--- src/rtl/prog_loader_if.sv ---
// Byte-stream valid/ready channel feeding the program loader.
interface prog_loader_if;
    logic [7:0] rx_data;
    logic       rx_valid;
    logic       rx_ready;

    modport master (output rx_data, output rx_valid, input rx_ready);
    modport slave  (input rx_data, input rx_valid, output rx_ready);
endinterface

--- src/rtl/prog_loader.sv ---
// Boot loader: assembles a checksummed byte frame into instruction memory,
// then releases the processor only from a verified image.
module prog_loader #(
    parameter int ADDR_W  = 6,
    parameter int INSTR_W = 16
) (
    input  logic                 clk,
    input  logic                 rst,
    prog_loader_if.slave         rx,
    input  logic                 reload,
    output logic                 imem_wr_en,
    output logic [ADDR_W-1:0]    imem_wr_addr,
    output logic [INSTR_W-1:0]   imem_wr_data,
    output logic                 controller_enable,
    output logic                 proc_restart,
    output logic                 load_done,
    output logic                 load_error,
    output logic [ADDR_W:0]      word_count
);
    localparam logic [2:0] S_IDLE = 3'd0;
    localparam logic [2:0] S_HI   = 3'd1;
    localparam logic [2:0] S_LO   = 3'd2;
    localparam logic [2:0] S_CHK  = 3'd3;
    localparam logic [2:0] S_RUN  = 3'd4;
    localparam logic [2:0] S_ERR  = 3'd5;

    localparam logic [8:0]      DEPTH9 = 9'(1 << ADDR_W);
    localparam logic [ADDR_W:0] DEPTH  = (ADDR_W + 1)'(1 << ADDR_W);
    localparam logic [ADDR_W:0] WC_ONE = (ADDR_W + 1)'(1);

    logic [2:0]        state;
    logic [ADDR_W:0]   count;
    logic [7:0]        csum;
    logic [7:0]        hi;
    logic [ADDR_W-1:0] ptr;
    logic              accept;
    logic [ADDR_W:0]   wc_inc;
    logic [7:0]        byte_in;

    assign byte_in  = rx.rx_data;
    assign accept   = rx.rx_valid && rx.rx_ready;
    assign wc_inc   = word_count + WC_ONE;

    assign rx.rx_ready = (state == S_IDLE) || (state == S_HI) ||
                         (state == S_LO)   || (state == S_CHK);

    assign controller_enable = (state == S_RUN);
    assign load_done         = (state == S_RUN);
    assign load_error        = (state == S_ERR);

    always_ff @(posedge clk) begin
        if (rst) begin
            state        <= S_IDLE;
            count        <= '0;
            csum         <= '0;
            hi           <= '0;
            ptr          <= '0;
            word_count   <= '0;
            imem_wr_en   <= 1'b0;
            imem_wr_addr <= '0;
            imem_wr_data <= '0;
            proc_restart <= 1'b0;
        end else begin
            imem_wr_en   <= 1'b0;
            proc_restart <= 1'b0;
            // Abort wins over any byte arriving in the same cycle.
            if (reload && state != S_IDLE) begin
                state      <= S_IDLE;
                word_count <= '0;
                csum       <= '0;
            end else if (accept) begin
                case (state)
                    S_IDLE: begin
                        if ({1'b0, byte_in} > DEPTH9) begin
                            state <= S_ERR;
                        end else begin
                            count      <= (byte_in == 8'd0) ? DEPTH
                                                            : byte_in[ADDR_W:0];
                            csum       <= byte_in;
                            ptr        <= '0;
                            word_count <= '0;
                            state      <= S_HI;
                        end
                    end
                    S_HI: begin
                        hi    <= byte_in;
                        csum  <= csum ^ byte_in;
                        state <= S_LO;
                    end
                    S_LO: begin
                        csum         <= csum ^ byte_in;
                        imem_wr_en   <= 1'b1;
                        imem_wr_addr <= ptr;
                        imem_wr_data <= INSTR_W'({hi, byte_in});
                        ptr          <= ptr + 1'b1;
                        word_count   <= wc_inc;
                        state        <= (wc_inc == count) ? S_CHK : S_HI;
                    end
                    S_CHK: begin
                        if (byte_in == csum) begin
                            state        <= S_RUN;
                            proc_restart <= 1'b1;
                        end else begin
                            state <= S_ERR;
                        end
                    end
                    default: state <= state;
                endcase
            end
        end
    end
endmodule

--- src/flat_wrapper.sv ---
// flat-port wrapper written by rule: the top's interface ports become plain ports
module prog_loader_flat 
#(
    parameter int ADDR_W  = 6,
    parameter int INSTR_W = 16
)
  (clk, rst, reload, imem_wr_en, imem_wr_addr, imem_wr_data, controller_enable, proc_restart, load_done, load_error, word_count, rx_rx_data, rx_rx_valid, rx_rx_ready);
  prog_loader_if rx_i ();
  input  logic clk;
  input  logic rst;
  input  logic reload;
  output logic imem_wr_en;
  output logic [ADDR_W-1:0] imem_wr_addr;
  output logic [INSTR_W-1:0] imem_wr_data;
  output logic controller_enable;
  output logic proc_restart;
  output logic load_done;
  output logic load_error;
  output logic [ADDR_W:0] word_count;
  input wire logic [$bits(rx_i.rx_data)-1:0] rx_rx_data;
  input wire logic [$bits(rx_i.rx_valid)-1:0] rx_rx_valid;
  output wire logic [$bits(rx_i.rx_ready)-1:0] rx_rx_ready;
  assign rx_i.rx_data = rx_rx_data;
  assign rx_i.rx_valid = rx_rx_valid;
  assign rx_rx_ready = rx_i.rx_ready;
  prog_loader #(.ADDR_W(ADDR_W), .INSTR_W(INSTR_W)) u_core (.clk(clk), .rst(rst), .rx(rx_i), .reload(reload), .imem_wr_en(imem_wr_en), .imem_wr_addr(imem_wr_addr), .imem_wr_data(imem_wr_data), .controller_enable(controller_enable), .proc_restart(proc_restart), .load_done(load_done), .load_error(load_error), .word_count(word_count));
endmodule
--- config.mk ---
export PLATFORM = asap7
export DESIGN_NAME = prog_loader_flat
export DESIGN_NICKNAME = d
export VERILOG_FILES = /design/src/rtl/prog_loader_if.sv /design/src/rtl/prog_loader.sv /design/src/flat_wrapper.sv
export SDC_FILE = /design/constraint.sdc
export NUM_CORES = 1
export LEC_CHECK = 0
export ABC_AREA = 0
export BUFFER_PORTS_ARGS = -buffer_cell BUFx4_ASAP7_75t_R
export CORE_AREA = 1 1 12.9 13.1
export CORNER = BC
export DETAILED_ROUTE_END_ITERATION = 10
export DIE_AREA = 0 0 13.9 14.1
export GPL_ROUTABILITY_DRIVEN = 0
export PLACE_DENSITY = 0.64
export SLEW_MARGIN = 20
export SYNTH_ARGS = -nofsm -noshare
export SYNTH_HDL_FRONTEND = slang
export SYNTH_SLANG_ARGS = --single-unit
--- constraint.sdc ---
# times in ps, capacitances in fF
create_clock -name clk -period 380 [get_ports clk]
set_input_delay 0 -clock clk [delete_from_list [all_inputs] [get_ports clk]]
set_output_delay 0 -clock clk [all_outputs]
set_load 5 [all_outputs]
--- asap7_excerpts/config.mk ---
# Excerpt of asap7/config.mk
# The design's config.mk overrides what is set with ?=.
export DONT_USE_CELLS          = *x1p*_ASAP7* *xp*_ASAP7*
export DONT_USE_CELLS          += SDF* ICG*
export PLACE_DENSITY ?= 0.60
export MIN_ROUTING_LAYER       ?= M2
export MIN_CLK_ROUTING_LAYER   ?= M4
export MAX_ROUTING_LAYER       ?= M7
--- asap7_excerpts/tech.lef ---
# Excerpt of asap7/lef/asap7_tech_1x_201209.lef
LAYER M1
  TYPE ROUTING ;
  DIRECTION VERTICAL ;
  PITCH 0.036 ;
  WIDTH 0.018 ;
END M1
LAYER M2
  TYPE ROUTING ;
  DIRECTION HORIZONTAL ;
  WIDTH 0.018 ;
  PITCH 0.045 0.036 ;
END M2
LAYER M3
  TYPE ROUTING ;
  DIRECTION VERTICAL ;
  PITCH 0.036 ;
  WIDTH 0.018 ;
END M3
LAYER M4
  TYPE ROUTING ;
  DIRECTION HORIZONTAL ;
  PITCH 0.048 ;
  WIDTH 0.024 ;
END M4
LAYER M5
  TYPE ROUTING ;
  DIRECTION VERTICAL ;
  PITCH 0.048 ;
  WIDTH 0.024 ;
END M5
LAYER M6
  TYPE ROUTING ;
  DIRECTION HORIZONTAL ;
  PITCH 0.064 ;
  WIDTH 0.032 ;
END M6
LAYER M7
  TYPE ROUTING ;
  DIRECTION VERTICAL ;
  PITCH 0.064 ;
  WIDTH 0.032 ;
  TYPE ROUTING ;
  DIRECTION VERTICAL ;
END M7
# Excerpt of asap7/lef/asap7sc7p5t_28_R_1x_220121a.lef
SITE asap7sc7p5t
  CLASS CORE ;
  SIZE 0.054 BY 0.270 ;
END asap7sc7p5t
--- asap7_excerpts/setRC.tcl ---
# Excerpt of asap7/setRC.tcl
# kohm/um and fF/um, for estimates until the routed wires are extracted.
set_layer_rc -layer M2 -resistance 4.62311E-02 -capacitance 1.84542E-01
set_layer_rc -layer M3 -resistance 3.63251E-02 -capacitance 1.53955E-01
set_layer_rc -layer M4 -resistance 2.03083E-02 -capacitance 1.89434E-01
set_layer_rc -layer M5 -resistance 1.93005E-02 -capacitance 1.71593E-01
set_layer_rc -layer M6 -resistance 1.18619E-02 -capacitance 1.76146E-01
set_layer_rc -layer M7 -resistance 1.25311E-02 -capacitance 1.47030E-01
set_wire_rc -signal -resistance 3.23151E-02 -capacitance 1.73323E-01
set_wire_rc -clock -resistance 5.13971E-02 -capacitance 1.44549E-01
--- asap7_excerpts/cells.lib ---
/* An excerpt, not the whole library; the values are those that the flow read. Cells: for some kinds
   of gate, the type with the most total area after synthesis of run 1. It also covers part of the
   worst setup path after layout of run 1. Delay tables are given for some arcs of that path. Of an
   arc's conditions, only those that set its delay on the path are kept. The other tables are
   samples, cut to their first index points. Units and nominal conditions, the same in each file,
   are given once. Everything else is left out. */
/* asap7/lib/NLDM/asap7sc7p5t_OA_RVT_FF_nldm_211120.lib.gz */
library (asap7sc7p5t_OA_RVT_FF_nldm_211120) {
  delay_model : table_lookup;
  capacitive_load_unit (1,ff);
  leakage_power_unit : "1pW";
  time_unit : "1ps";
  voltage_unit : "1V";
  nom_temperature : 0;
  nom_voltage : 0.77;
  operating_conditions (PVT_0P77V_0C) {
    process : 1;
    temperature : 0;
    voltage : 0.77;
  }
  lu_table_template (delay_template_7x7_x1) {
    variable_1 : input_net_transition;
    variable_2 : total_output_net_capacitance;
  }
  power_lut_template (power_template_7x7_x1) {
    variable_1 : input_transition_time;
    variable_2 : total_output_net_capacitance;
  }
  cell (OA211x2_ASAP7_75t_R) {
    area : 0.11664;
    leakage_power () {
      value : 109.87;
    }
    pin (Y) {
      direction : output;
      function : "(A1 * B * C) + (A2 * B * C)";
      timing () {
        related_pin : "C";
        timing_sense : positive_unate;
        timing_type : combinational;
        when : "(A1 * A2 * B)";
        cell_fall (delay_template_7x7_x1) {
          index_1 ("5, 10, 20, 40, 80, 160, 320");
          index_2 ("1.44, 2.88, 5.76, 11.52, 23.04, 46.08, 92.16");
          values ( \
            "27.1437, 30.0481, 34.6625, 42.3958, 56.3538, 83.3534, 137.074", \
            "28.6706, 31.5883, 36.2155, 43.9349, 57.895, 84.929, 138.605", \
            "31.9513, 34.8739, 39.486, 47.2416, 61.2327, 88.2592, 141.959", \
            "39.046, 41.9706, 46.5695, 54.2892, 68.2576, 95.2904, 148.977", \
            "51.105, 54.2167, 59.0118, 66.8086, 80.8461, 107.709, 161.442", \
            "68.6112, 72.0345, 77.2663, 85.5249, 99.8177, 126.838, 180.398", \
            "94.7547, 98.6063, 104.514, 113.382, 128.08, 155.176, 208.584" \
          );
        }
      }
      internal_power () {
        related_pin : "C";
        when : "(!A1 * A2 * B)";
        rise_power (power_template_7x7_x1) {
          index_1 ("5, 10");
          index_2 ("1.44, 2.88");
          values ( \
            "0.241871, 0.248194", \
            "0.239628, 0.245737" \
          );
        }
      }
    }
    pin (A1) {
      direction : input;
      capacitance : 0.541166;
    }
    pin (A2) {
      direction : input;
      capacitance : 0.570419;
    }
    pin (B) {
      direction : input;
      capacitance : 0.437017;
    }
    pin (C) {
      direction : input;
      capacitance : 0.447261;
    }
  }
}
/* asap7/lib/NLDM/asap7sc7p5t_SIMPLE_RVT_FF_nldm_211120.lib.gz */
library (asap7sc7p5t_SIMPLE_RVT_FF_nldm_250407) {
  lu_table_template (delay_template_7x7) {
    variable_1 : input_net_transition;
    variable_2 : total_output_net_capacitance;
  }
  cell (AND2x4_ASAP7_75t_R) {
    area : 0.1458;
    pin (Y) {
      direction : output;
      function : "(A * B)";
      timing () {
        related_pin : "B";
        timing_sense : positive_unate;
        timing_type : combinational;
        cell_fall (delay_template_7x7) {
          index_1 ("5, 10, 20, 40, 80, 160, 320");
          index_2 ("2.88, 5.76, 11.52, 23.04, 46.08, 92.16, 184.32");
          values ( \
            "13.4097, 15.6306, 19.4285, 26.3921, 39.9107, 66.7914, 120.504", \
            "15.0591, 17.2763, 21.0805, 28.056, 41.5883, 68.4676, 122.182", \
            "18.1853, 20.4022, 24.2237, 31.2055, 44.7275, 71.606, 125.311", \
            "22.8465, 25.1844, 29.1194, 36.151, 49.6807, 76.5876, 130.276", \
            "29.4255, 31.9446, 36.0334, 43.1891, 56.745, 83.6354, 137.277", \
            "38.9114, 41.6978, 46.0951, 53.4062, 66.9431, 93.8218, 147.538", \
            "52.9285, 56.0654, 60.989, 68.76, 82.4156, 109.209, 162.919" \
          );
        }
      }
    }
    pin (A) {
      direction : input;
      capacitance : 1.12829;
    }
    pin (B) {
      direction : input;
      capacitance : 1.0873;
    }
  }
  cell (NAND2x1_ASAP7_75t_R) {
    area : 0.08748;
    cell_leakage_power : 73.0228;
    leakage_power () {
      value : 73.0228;
    }
    pin (Y) {
      direction : output;
      function : "(!A) + (!B)";
    }
    pin (A) {
      direction : input;
      capacitance : 1.07898;
    }
    pin (B) {
      direction : input;
      capacitance : 1.08055;
    }
  }
  cell (OR4x1_ASAP7_75t_R) {
    area : 0.10206;
    pin (Y) {
      direction : output;
      function : "(A) + (B) + (C) + (D)";
      timing () {
        related_pin : "A";
        timing_sense : positive_unate;
        timing_type : combinational;
        cell_fall (delay_template_7x7) {
          index_1 ("5, 10, 20, 40, 80, 160, 320");
          index_2 ("0.72, 1.44, 2.88, 5.76, 11.52, 23.04, 46.08");
          values ( \
            "21.6998, 24.5747, 29.284, 37.2037, 51.3206, 78.2612, 131.569", \
            "22.7491, 25.6279, 30.3266, 38.2458, 52.3677, 79.3021, 132.608", \
            "25.4538, 28.3186, 33.0125, 40.9382, 55.0602, 81.9959, 135.314", \
            "30.3312, 33.297, 38.0753, 46.0905, 60.2347, 87.1943, 140.498", \
            "37.6556, 40.5978, 45.3613, 53.4889, 67.9403, 95.1434, 148.431", \
            "48.9856, 52.0806, 56.9736, 65.1252, 79.5009, 106.748, 160.398", \
            "67.2928, 70.6477, 75.931, 84.2752, 98.6505, 125.812, 179.486" \
          );
        }
      }
    }
    pin (A) {
      direction : input;
      capacitance : 0.65693;
    }
    pin (B) {
      direction : input;
      capacitance : 0.613645;
    }
    pin (C) {
      direction : input;
      capacitance : 0.612334;
    }
    pin (D) {
      direction : input;
      capacitance : 0.630443;
    }
  }
}
/* asap7/lib/NLDM/asap7sc7p5t_SEQ_RVT_FF_nldm_220123.lib */
library (asap7sc7p5t_SEQ_RVT_FF_nldm_220123) {
  power_lut_template (passive_power_template_7x1) {
    variable_1 : input_transition_time;
  }
  cell (DFFHQNx1_ASAP7_75t_R) {
    area : 0.2916;
    leakage_power () {
      value : 150.698;
    }
    pin (QN) {
      direction : output;
      function : "IQN";
    }
    pin (CLK) {
      direction : input;
      capacitance : 0.52201;
      internal_power () {
        when : "(!D * !QN)";
        fall_power (passive_power_template_7x1) {
          index_1 ("5, 10");
          values ( \
            "0.729938, 0.724046" \
          );
        }
      }
    }
    pin (D) {
      direction : input;
      capacitance : 0.62135;
    }
    ff (IQN,IQNN) {
      clocked_on : "CLK";
      next_state : "!D";
    }
  }
}
**The excerpt's cells in the synthesized netlist of run 1**

Instances and area:

| cell type | count | area of all instances (sq um) |
|---|---|---|
| DFFHQNx1 | 63 | 18.371 |
| OA211x2 | 44 | 5.132 |
| NAND2x1 | 44 | 3.849 |
| OR4x1 | 8 | 0.816 |
| AND2x4 | 1 | 0.146 |
| other types (28) | 198 | 18.531 |
| all cells | 358 | 46.846 |

**Cell delays on the worst setup path of the routed design of run 1**

Loads are pin plus wire capacitance. Wire resistance can move a delay away from a plain table lookup.

- Kind: flip-flop to flip-flop
- Clock arrival at the launching flip-flop: 45.3 ps

Arcs:

| cell type | arc | edge in and out | input wire delay (ps) | input slew (ps) | load capacitance (fF) | cell delay (ps) | arrival at the output (ps) |
|---|---|---|---|---|---|---|---|
| DFFHQNx1 | CLK to QN | rise to rise | 0.0 | 16.2 | 12.94 | 73.1 | 118.4 |
| NAND3x1 | A to Y | rise to fall | 3.0 | 87.4 | 13.33 | 51.0 | 172.5 |
| AND2x4 | B to Y | fall to fall | 0.6 | 80.3 | 7.78 | 33.1 | 206.2 |
| OR4x1 | A to Y | fall to fall | 0.6 | 16.0 | 10.50 | 50.3 | 257.1 |
| AND2x2 | B to Y | fall to fall | 0.2 | 61.9 | 3.46 | 30.3 | 287.7 |
| OA211x2 | C to Y | fall to fall | 0.6 | 15.9 | 0.70 | 29.1 | 317.4 |

- Data arrival time: 317.4 ps
- Data required time: 423.8 ps
- Slack: 106.4 ps

==> results of run 1 <==
## power breakdown
part | total, W | switching (W) | internal, W
sequential | 0.000293 | 0.0000181 | 0.000275
clock | 0.000197 | 0.0000956 | 0.000101
combinational | 0.000149 | 0.0000781 | 0.0000705
total | 0.000638 | 0.000192 | 0.000446
## worst reg2reg max path, delay by kind of cell (launching register included)
| kind | cells | stage delay, ps |
|---|---|---|
| AOI/OAI and AO/OA | 1 | 30 |
| and+or+nand+nor | 4 | 169 |
| DFF | 1 | 73 |
## worst min-delay path by stage
| stage | from | to | slack [ps] | depth (start not counted) |
|---|---|---|---|---|
| after floorplan | rst | u_core.count[6]$_SDFFE_PP0P_ | -4 | 1 |
| after global placement | rst | u_core.count[6]$_SDFFE_PP0P_ | 17 | 2 |
| after detailed placement | rst | u_core.count[6]$_SDFFE_PP0P_ | 17 | 2 |
| after CTS | rst | u_core.count[6]$_SDFFE_PP0P_ | 2 | 5 |
| after global routing | rst | u_core.count[6]$_SDFFE_PP0P_ | 2 | 5 |
| final | rst | u_core.count[6]$_SDFFE_PP0P_ | 3 | 5 |
## synthesized netlist by cell type, drive strengths merged
library cell	instances	area, um^2
AND2	7	0.671
AND3	7	0.612
AND4	3	0.321
AND5	2	0.233
AO21	19	1.66
AO32	8	0.962
AOI21	7	0.816
BUF	26	2.49
DFFHQN	63	18.4
INV	40	1.75
NAND2	45	3.99
NAND3	1	0.160
NOR2	20	1.81
OA21	4	0.408
OA211	44	5.13
OAI21	12	1.40
OR2	3	0.262
OR3	15	1.33
OR4	8	0.816
OR5	5	0.583
XNOR2	17	2.74
XOR2	2	0.321
## timing repair
| action | CTS | global route |
|---|---|---|
| setup buffers | 0 | 0 |
| endpoints found under the hold margin | 34 | 0 |
| setup endpoints to repair | 0 | 0 |
| hold buffers | 23 | 0 |
## flip-flops by register name, indices dropped and copies added (netlist names), 3 cells and up
name	flops
u_core.word_count	7
u_core.csum	8
u_core.state	3
u_core.imem_wr_data	16
u_core.imem_wr_addr	6
u_core.count	7
u_core.hi	8
u_core.ptr	6
## metal layers
metal / track usage / share of wire / up-vias / routed length, um
M1: - / - / 1337 / -
M2: 0.137 / 0.42 / 1803 / 389
M3: 0.111 / 0.47 / 155 / 435
M4: 0.0160 / 0.067 / 37 / 62
M5: 0.0231 / 0.037 / 0 / 34
M6: 0 / 0 / 0 / 0
M7: 0 / 0 / - / 0
## cell families (layout without fill, tap and decap cells)
| family | count (synthesis) | in the layout | synth area share |
|---|---|---|---|
| AOI/OAI and AO/OA | 94 | 94 | 0.222 |
| xor gates and xnor gates | 19 | 19 | 0.0654 |
| buffers and inverters | 66 | 125 | 0.0906 |
| DFF | 63 | 63 | 0.392 |
| and+or+nand+nor | 116 | 116 | 0.230 |
## metrics by stage
step | worst slack, ps | instance area [um^2]
after floorplan | 164 | 46.8
after global placement | 110 | 51.6
after detailed placement | 105 | 51.6
after CTS | 110 | 55.1
after global routing | 98.8 | 55.1
final | 106 | 55.1
## layout make-up
| class | count | area (um^2) |
|---|---|---|
| Clock buffer | 12 | 1.46 |
| Clock inverter | 4 | 0.321 |
| Fill cell | 696 | 85.4 |
| Inverter | 40 | 1.75 |
| Multi-Input combinational cell | 229 | 24.2 |
| Sequential cell | 63 | 18.4 |
| Tap cell | 88 | 2.57 |
| Timing Repair Buffer | 69 | 6.37 |
==> run metrics, run 1 <==
run status=finished, final reports clean; CP endpoint=u_core.ptr[3]$_SDFFE_PP0P_; worst-path cell chain=NAND3x1 > AND2x4 > OR4x1 > AND2x2 > OA211x2; htree depth=3; most frequent cells in the layout=63 x DFFHQNx1, 55 x BUFx4, 44 x OA211x2, 44 x NAND2x1, 40 x INVx1; Vias per Instance=6.60; CTS Sinks=63; die area=196 um^2; Fmax achieved=3.65 GHz; mapped cell area=46.8 um^2; Crit Path Category=reg -> reg; PostCTS Resize Cnt=0; utilization after layout=0.392; share of cells above drive strength 1=0.400; Max Cap Viol=0; final WL=922 um; All-Layer GR Usage=0.0589; RSZ-0062 raised after global routing=false; WP buf/inv=0; Crit-path slowest cell=DFFHQNx1; RR Endpoint=u_core.ptr[3]$_SDFFE_PP0P_; Layout Skew=2.91 ps; syn nets=370; Avg Inst Size Synth=0.131 um^2; Worst VDD drop=2.18 mV; Req. time, crit path=424 ps; GR Overflow Total=0; most common cell after layout, fill and taps aside=DFFHQNx1; Seq/Total Area, Yosys=0.392; Worst Setup SP=u_core.state[0]$_SDFFE_PP0P_; CP max FO=15; Antenna Nets Post-Route=0; initial core utilization=0.333; clock buffer count from CTS=9; number of buffers added on ports=46; Layout area overhead=17.6%; Tcrit/Tclk final=0.720; Slew headroom=0.518; I/O pin cnt=47; vias in the first global route=3,040; first-pass GRT wire length=1.47 mm; register bit total from synthesis=63; Placed Instances=466; # diodes=0; Setup-failing EPs final=0; Register-to-Register Path Depth=5; Setup TNS=0 ps; TritonCTS clock tree=built; non-filler instance count after layout=505; power per cell area=11,600 nW/um^2; Worst R2R Setup Slack=106 ps; Yosys cell types=33; num rows=44; largest net degree at the start of global routing=40; Clock Tree Buf Depth=2; core area=140 um^2; Mapped Cells=358; Clk Latency, worst-skew pair=46 ps; worst hold-check path type=in -> reg; Avg WL per Cell=1.83 um; Hold WS=2.67 ps; Slowest Stage Delay on Critical Path=73 ps; Worst Setup Start Kind=flip-flop; CTS root buf=BUFx4; Tmin final=274 ps; Ys Warns=1; TritonRoute pass-1 iters=3; total power=0.000638 W; Crit. End Element=flip-flop; Top Family by Delay on Critical Path=simple AND/OR/NAND/NOR gates; FF-to-FF Start=u_core.state[0]$_SDFFE_PP0P_; Tightest Pin Transition=154 ps; Die W=13.9 um; DR iter-0 viols=56; Hold Violations, Final=0; Worst EP arrival=317 ps; vias post-DR=3,332; Detailed Place HPWL=635 um; Die Span Y=14.1 um; Reg clk slew, reported paths=17 ps; Final nets=424; critical path depth=5; Slew Limit Fails=0; Lkg Pwr=35.7 nW; Post-route DRC=0
(Power assumes the default switching activity.)
==> run 2: changes to the inputs <==
==> constraint.sdc (replaced) <==
# times in ps, capacitances in fF
create_clock -name clk -period 271 [get_ports clk]
set_input_delay 0 -clock clk [delete_from_list [all_inputs] [get_ports clk]]
set_output_delay 0 -clock clk [all_outputs]
set_load 5 [all_outputs]
==> run 2 against run 1 <==
- flip-flop and latch count unchanged
- worst setup slack got worse by 59 ps
- utilization grew 0.77 points
- fmax increased by 23%
- clock power rose by 70%
- clock skew decreased by 0.17 ps
- critical path depth did not move
- final area increased by 2.0%
- critical path type unchanged
- largest power group unchanged
- highest routed layer unchanged
==> run metrics, run 2 (synthesized netlist as in run 1, its figures left out) <==
Antenna Nets Post-Route=0 (unchanged); Place WS=45.9 ps (-59.2 ps); Final nets=431 (+1.7%); power per cell area=17,100 nW/um^2 (+48%); Setup-failing EPs final=0 (unchanged); Slew Limit Fails=0 (unchanged); initial core utilization=0.333 (unchanged); Largest Register=u_core.imem_wr_data; Reg clk slew, reported paths=16 ps (about the same); Layout Skew=2.74 ps (-0.170 ps); Avg WL per Cell=1.83 um (+0.45%); Post-route DRC=0 (unchanged); Hold WS=2.43 ps (-0.240 ps); DR iter-0 viols=134 (+140%); biggest regs=u_core.imem_wr_data (16), u_core.csum (8), u_core.hi (8); Register-to-Register Path Depth=5 (unchanged); CTS Sinks=63 (unchanged); Setup Fix Bufs, Post-CTS=0 (unchanged); Req. time, crit path=311 ps (-113 ps); FF-to-FF Start=u_core.state[1]$_SDFFE_PP0P_; Die Span Y=14.1 um (unchanged); TritonRoute pass-1 iters=4 (+1); num rows=44 (unchanged); worst hold-check path type=in -> reg; Setup TNS=0 ps (unchanged); Hold Crit Depth=4 (-1); number of buffers added on ports=46 (unchanged); vias in the first global route=3,135 (+3.1%); final WL=939 um (+1.8%); Clk Latency, worst-skew pair=46 ps (about the same); Fmax achieved=4.48 GHz (+23%); core area=140 um^2 (unchanged); Max Cap Viol=0 (unchanged); TritonCTS clock tree=built; Layout area overhead=19.9%; most common cell after layout, fill and taps aside=DFFHQNx1; All-Layer GR Usage=0.0601 (+0.00129); vias post-DR=3,380 (+1.4%); Slowest Stage Delay on Critical Path=65 ps (-8 ps); Worst EP arrival=263 ps (-55 ps); max reg flops=16 (unchanged); most frequent cells in the layout=63 x DFFHQNx1, 55 x BUFx4, 44 x OA211x2, 44 x NAND2x1, 40 x INVx1; largest net degree at the start of global routing=39 (-2.5%); I/O pin cnt=47 (unchanged); utilization after layout=0.400 (+0.00768); worst-path cell chain=OA211x2 > OAI21x1 > OA211x2 > AO21x1 > AO32x2; # diodes=0 (unchanged); Crit Path Category=reg -> reg; CP max FO=16 (+1); Clock Tree Buf Depth=2 (unchanged); htree depth=3 (unchanged); hold wc startpoint=rx_rx_valid; Worst Setup SP=u_core.state[1]$_SDFFE_PP0P_; Tightest Pin Transition=97.6 ps (-56.6 ps); Tmin final=223 ps (-50.5 ps); total power=0.000961 W (+51%); first-pass GRT wire length=1.50 mm (+2.3%); Detailed Place HPWL=648 um (+2.0%); PnR worst setup slack=47.9 ps (-58.5 ps); Lkg Pwr=36.9 nW (+3.4%); Crit. End Element=flip-flop; RSZ-0062 raised after global routing=false; Hold Violations, Final=0 (unchanged); GR Overflow Total=0 (unchanged); Top cell by count, worst path=OA211x2; die area=196 um^2 (unchanged); Slew headroom=0.695 (+0.177); Vias per Instance=6.60 (about the same); run status=finished, final reports clean; Crit-path slowest cell=DFFHQNx1; Worst VDD drop=3.93 mV (+80%); share of cells above drive strength 1=0.410 (+0.00990); clock buffer count from CTS=9 (unchanged); Die W=13.9 um (unchanged); Tcrit/Tclk final=0.823 (+0.103); CTS root buf=BUFx4; Worst Setup Start Kind=flip-flop
[run 2: cell count changes in the layout (fill, tap and decap cells not counted)]
cell / previous run / this run
BUFx4f: 0 / 2
BUFx3: 0 / 8
BUFx24: 0 / 1
BUFx2: 24 / 22
INVx3: 3 / 1
[run 2: power breakdown]
part           internal [W]  switching, W  leakage, nW  total, W
clock              0.000200      0.000136         1.90  0.000335
sequential         0.000385     0.0000236         10.4  0.000409
combinational      0.000104      0.000113         24.6  0.000217
total              0.000689      0.000272         36.9  0.000961
[run 2: worst paths after layout]
| kind | slack, ps | to |
|---|---|---|
| min | 2 | u_core.state[2]$_SDFFE_PP0P_ |
| max | 48 | u_core.csum[6]$_SDFFE_PP0P_ |
| max reg2reg | 48 | u_core.csum[6]$_SDFFE_PP0P_ |
| min reg2reg | 47 | u_core.ptr[1]$_SDFFE_PP0P_ |
[run 2: timing repair]
action	CTS	global route
gates resized for setup	0	0
hold buffers	22	0
hold endpoints to repair	34	0
[run 2: layout make-up]
type	count	area, um^2
clock buffer	14	2.06
multi-input combinational	229	24.2
sequential	63	18.4
inverter	40	1.75
fill	715	84.3
tap	88	2.57
timing repair buffer	76	7.00
clock inverter	2	0.175
[run 2: through the flow]
stage                     std cells  cell area [um^2]
after floorplan                 358              46.8
after global routing            512              56.1
after global placement          474              52.3
after detailed placement        474              52.3
final                           512              56.1
after CTS                       512              56.1
[run 2: critical path: cells and delay by family (launching register included)]
kind	cells	cell delay (ps)
AO/OA/AOI/OAI	5	147
flip-flops	1	65
[run 2: routing by layer]
layer | wire [um] | track usage | share of wire
M2 | 375 | 0.132 | 0.40
M3 | 452 | 0.120 | 0.48
M4 | 74 | 0.0194 | 0.079
M5 | 37 | 0.0212 | 0.039
M6 | 0 | 0 | 0
M7 | 0 | 0 | 0
==> run 3: changes to the inputs <==
==> constraint.sdc (replaced) <==
# times in ps, capacitances in fF
create_clock -name clk -period 210 [get_ports clk]
set_input_delay 0 -clock clk [delete_from_list [all_inputs] [get_ports clk]]
set_output_delay 0 -clock clk [all_outputs]
set_load 5 [all_outputs]
==> run 3 against run 2 <==
- final area grew 2.0%
- global-route usage is 0.20 points higher
- non-clock buffer count is 9 higher
- register-to-register slack worse by 43 ps
==> run metrics, run 3 (synthesized netlist as in run 1, its figures left out) <==
run status=finished, final reports clean; Avg WL per Cell=1.85 um (+0.99%); Worst Setup Start Kind=flip-flop; final WL=965 um (+2.8%); total power=0.00129 W (+34%); Crit. End Element=flip-flop; Req. time, crit path=256 ps (-55 ps); DR iter-0 viols=70 (-48%); Detailed Place HPWL=663 um (+2.3%); power per cell area=22,500 nW/um^2 (+32%); max reg flops=16 (unchanged); TritonRoute pass-1 iters=2 (-2); RSZ-0062 raised after global routing=false; Clk Latency, worst-skew pair=46 ps (about the same); vias post-DR=3,447 (+2.0%); CTS Sinks=63 (unchanged); final instance area=57.3 um^2 (+2.0%); Die W=13.9 um (unchanged); # diodes=0 (unchanged); Tcrit/Tclk final=0.978 (+0.155); die area=196 um^2 (unchanged); Crit Path Category=reg -> reg; Fmax achieved=4.87 GHz (+8.6%); num rows=44 (unchanged); share of cells above drive strength 1=0.425 (+0.0146); Largest Register=u_core.imem_wr_data; CTS root buf=BUFx4; Slew Limit Fails=0 (unchanged); Die Span Y=14.1 um (unchanged); most common cell after layout, fill and taps aside=DFFHQNx1; placed cell areas=53.1 um^2 (+1.6%); vias in the first global route=3,170 (+1.1%); Worst VDD drop=5.59 mV (+42%); most frequent cells in the layout=62 x DFFHQNx1, 55 x BUFx4, 44 x OA211x2, 44 x NAND2x1, 40 x INVx1; CP max FO=16 (unchanged); GR Overflow Total=0 (unchanged); All-Layer GR Usage=0.0621 (+0.00199); initial core utilization=0.333 (unchanged); Post-route DRC=0 (unchanged); Setup-failing EPs final=0 (unchanged); Layout Skew=2.79 ps (+0.0519 ps); Max Cap Viol=0 (unchanged); Placed Instances=482 (+1.7%); hold_buf cts=23 (+4.5%); Setup TNS=0 ps (unchanged); TritonCTS clock tree=built; number of buffers added on ports=46 (unchanged); PostCTS Resize Cnt=0 (unchanged); Layout area overhead=22.2%; non-filler instance count after layout=521 (+1.8%); I/O pin cnt=47 (unchanged); Slew headroom=0.779 (+0.0840); Hold WS=1.53 ps (-0.901 ps); Worst EP arrival=251 ps (-12 ps); Vias per Instance=6.62 (+0.22%); core area=140 um^2 (unchanged); Fill cells=708 (-0.98%); Final nets=440 (+2.1%); Reg clk slew, reported paths=17 ps (about the same); worst hold-check path type=in -> reg; Lkg Pwr=38.4 nW (+4.1%); Hold Violations, Final=0 (unchanged); Setup Fix Bufs, Post-CTS=0 (unchanged); Antenna Nets Post-Route=0 (unchanged); Tmin final=205 ps (-17.7 ps); Tightest Pin Transition=70.7 ps (-26.9 ps); largest net degree at the start of global routing=33 (-15%); first-pass GRT wire length=1.53 mm (+2.1%); htree depth=3 (unchanged); biggest regs=u_core.imem_wr_data (16), u_core.csum (8), u_core.hi (8); clock buffer count from CTS=9 (unchanged); Clock Tree Buf Depth=2 (unchanged)
[run 3: changes by cell type in the layout (fill, tap and decap cells not counted), sizes merged]
cell,before,now
BUF,90,99
[run 3: where the power goes]
part | switching [W] | total, W | internal, W
Clock | 0.000176 | 0.000474 | 0.000298
Sequential | 0.0000280 | 0.000525 | 0.000497
Combinational | 0.000151 | 0.000291 | 0.000140
[run 3: worst paths after layout]
path / startpoint / to / slack, ps / depth (start not counted)
worst max-delay path: u_core.state[1]$_SDFFE_PP0P_ / u_core.csum[6]$_SDFFE_PP0P_ / 5 / 5
worst min-delay path: rx_rx_valid / u_core.state[2]$_SDFFE_PP0P_ / 2 / 4
worst max register to register: u_core.state[1]$_SDFFE_PP0P_ / u_core.csum[6]$_SDFFE_PP0P_ / 5 / 5
worst min register to register: u_core.ptr[5]$_SDFFE_PP0P_ / u_core.ptr[5]$_SDFFE_PP0P_ / 50 / 2
[run 3: critical path, cell delays in order, from the launching register on]
cell	delay, ps
DFFHQNx1	55
OA211x2	29
OAI21x1	15
OA211x2	53
AO21x1	24
AO32x2	26
[run 3: cell type report]
cell class              count  area, um^2  share of cell area
clock buffers              14        2.29              0.0400
clock inverters             2       0.146             0.00255
inverters                  40        1.75              0.0306
multi-input cells         229        24.2               0.423
flip-flops and latches     63        18.4               0.321
well taps                  88        2.57              0.0448
repair buffers             85        7.89               0.138
[run 3: per-layer routing]
layer	track usage	wire length (um)	vias to the layer above
M1	-	-	1370
M2	0.137	383	1841
M6	0	0	0
M7	0	0	-
M4	0.0204	79	42
M3	0.119	463	194
M5	0.0274	38	0
[run 3: stage by stage]
stage	worst slack (ps)	utilization
after floorplan	0.124	-
after global placement	5.94	0.378
after detailed placement	2.35	0.378
after CTS	7.38	0.408
after global routing	1.80	0.408
final	4.58	0.408
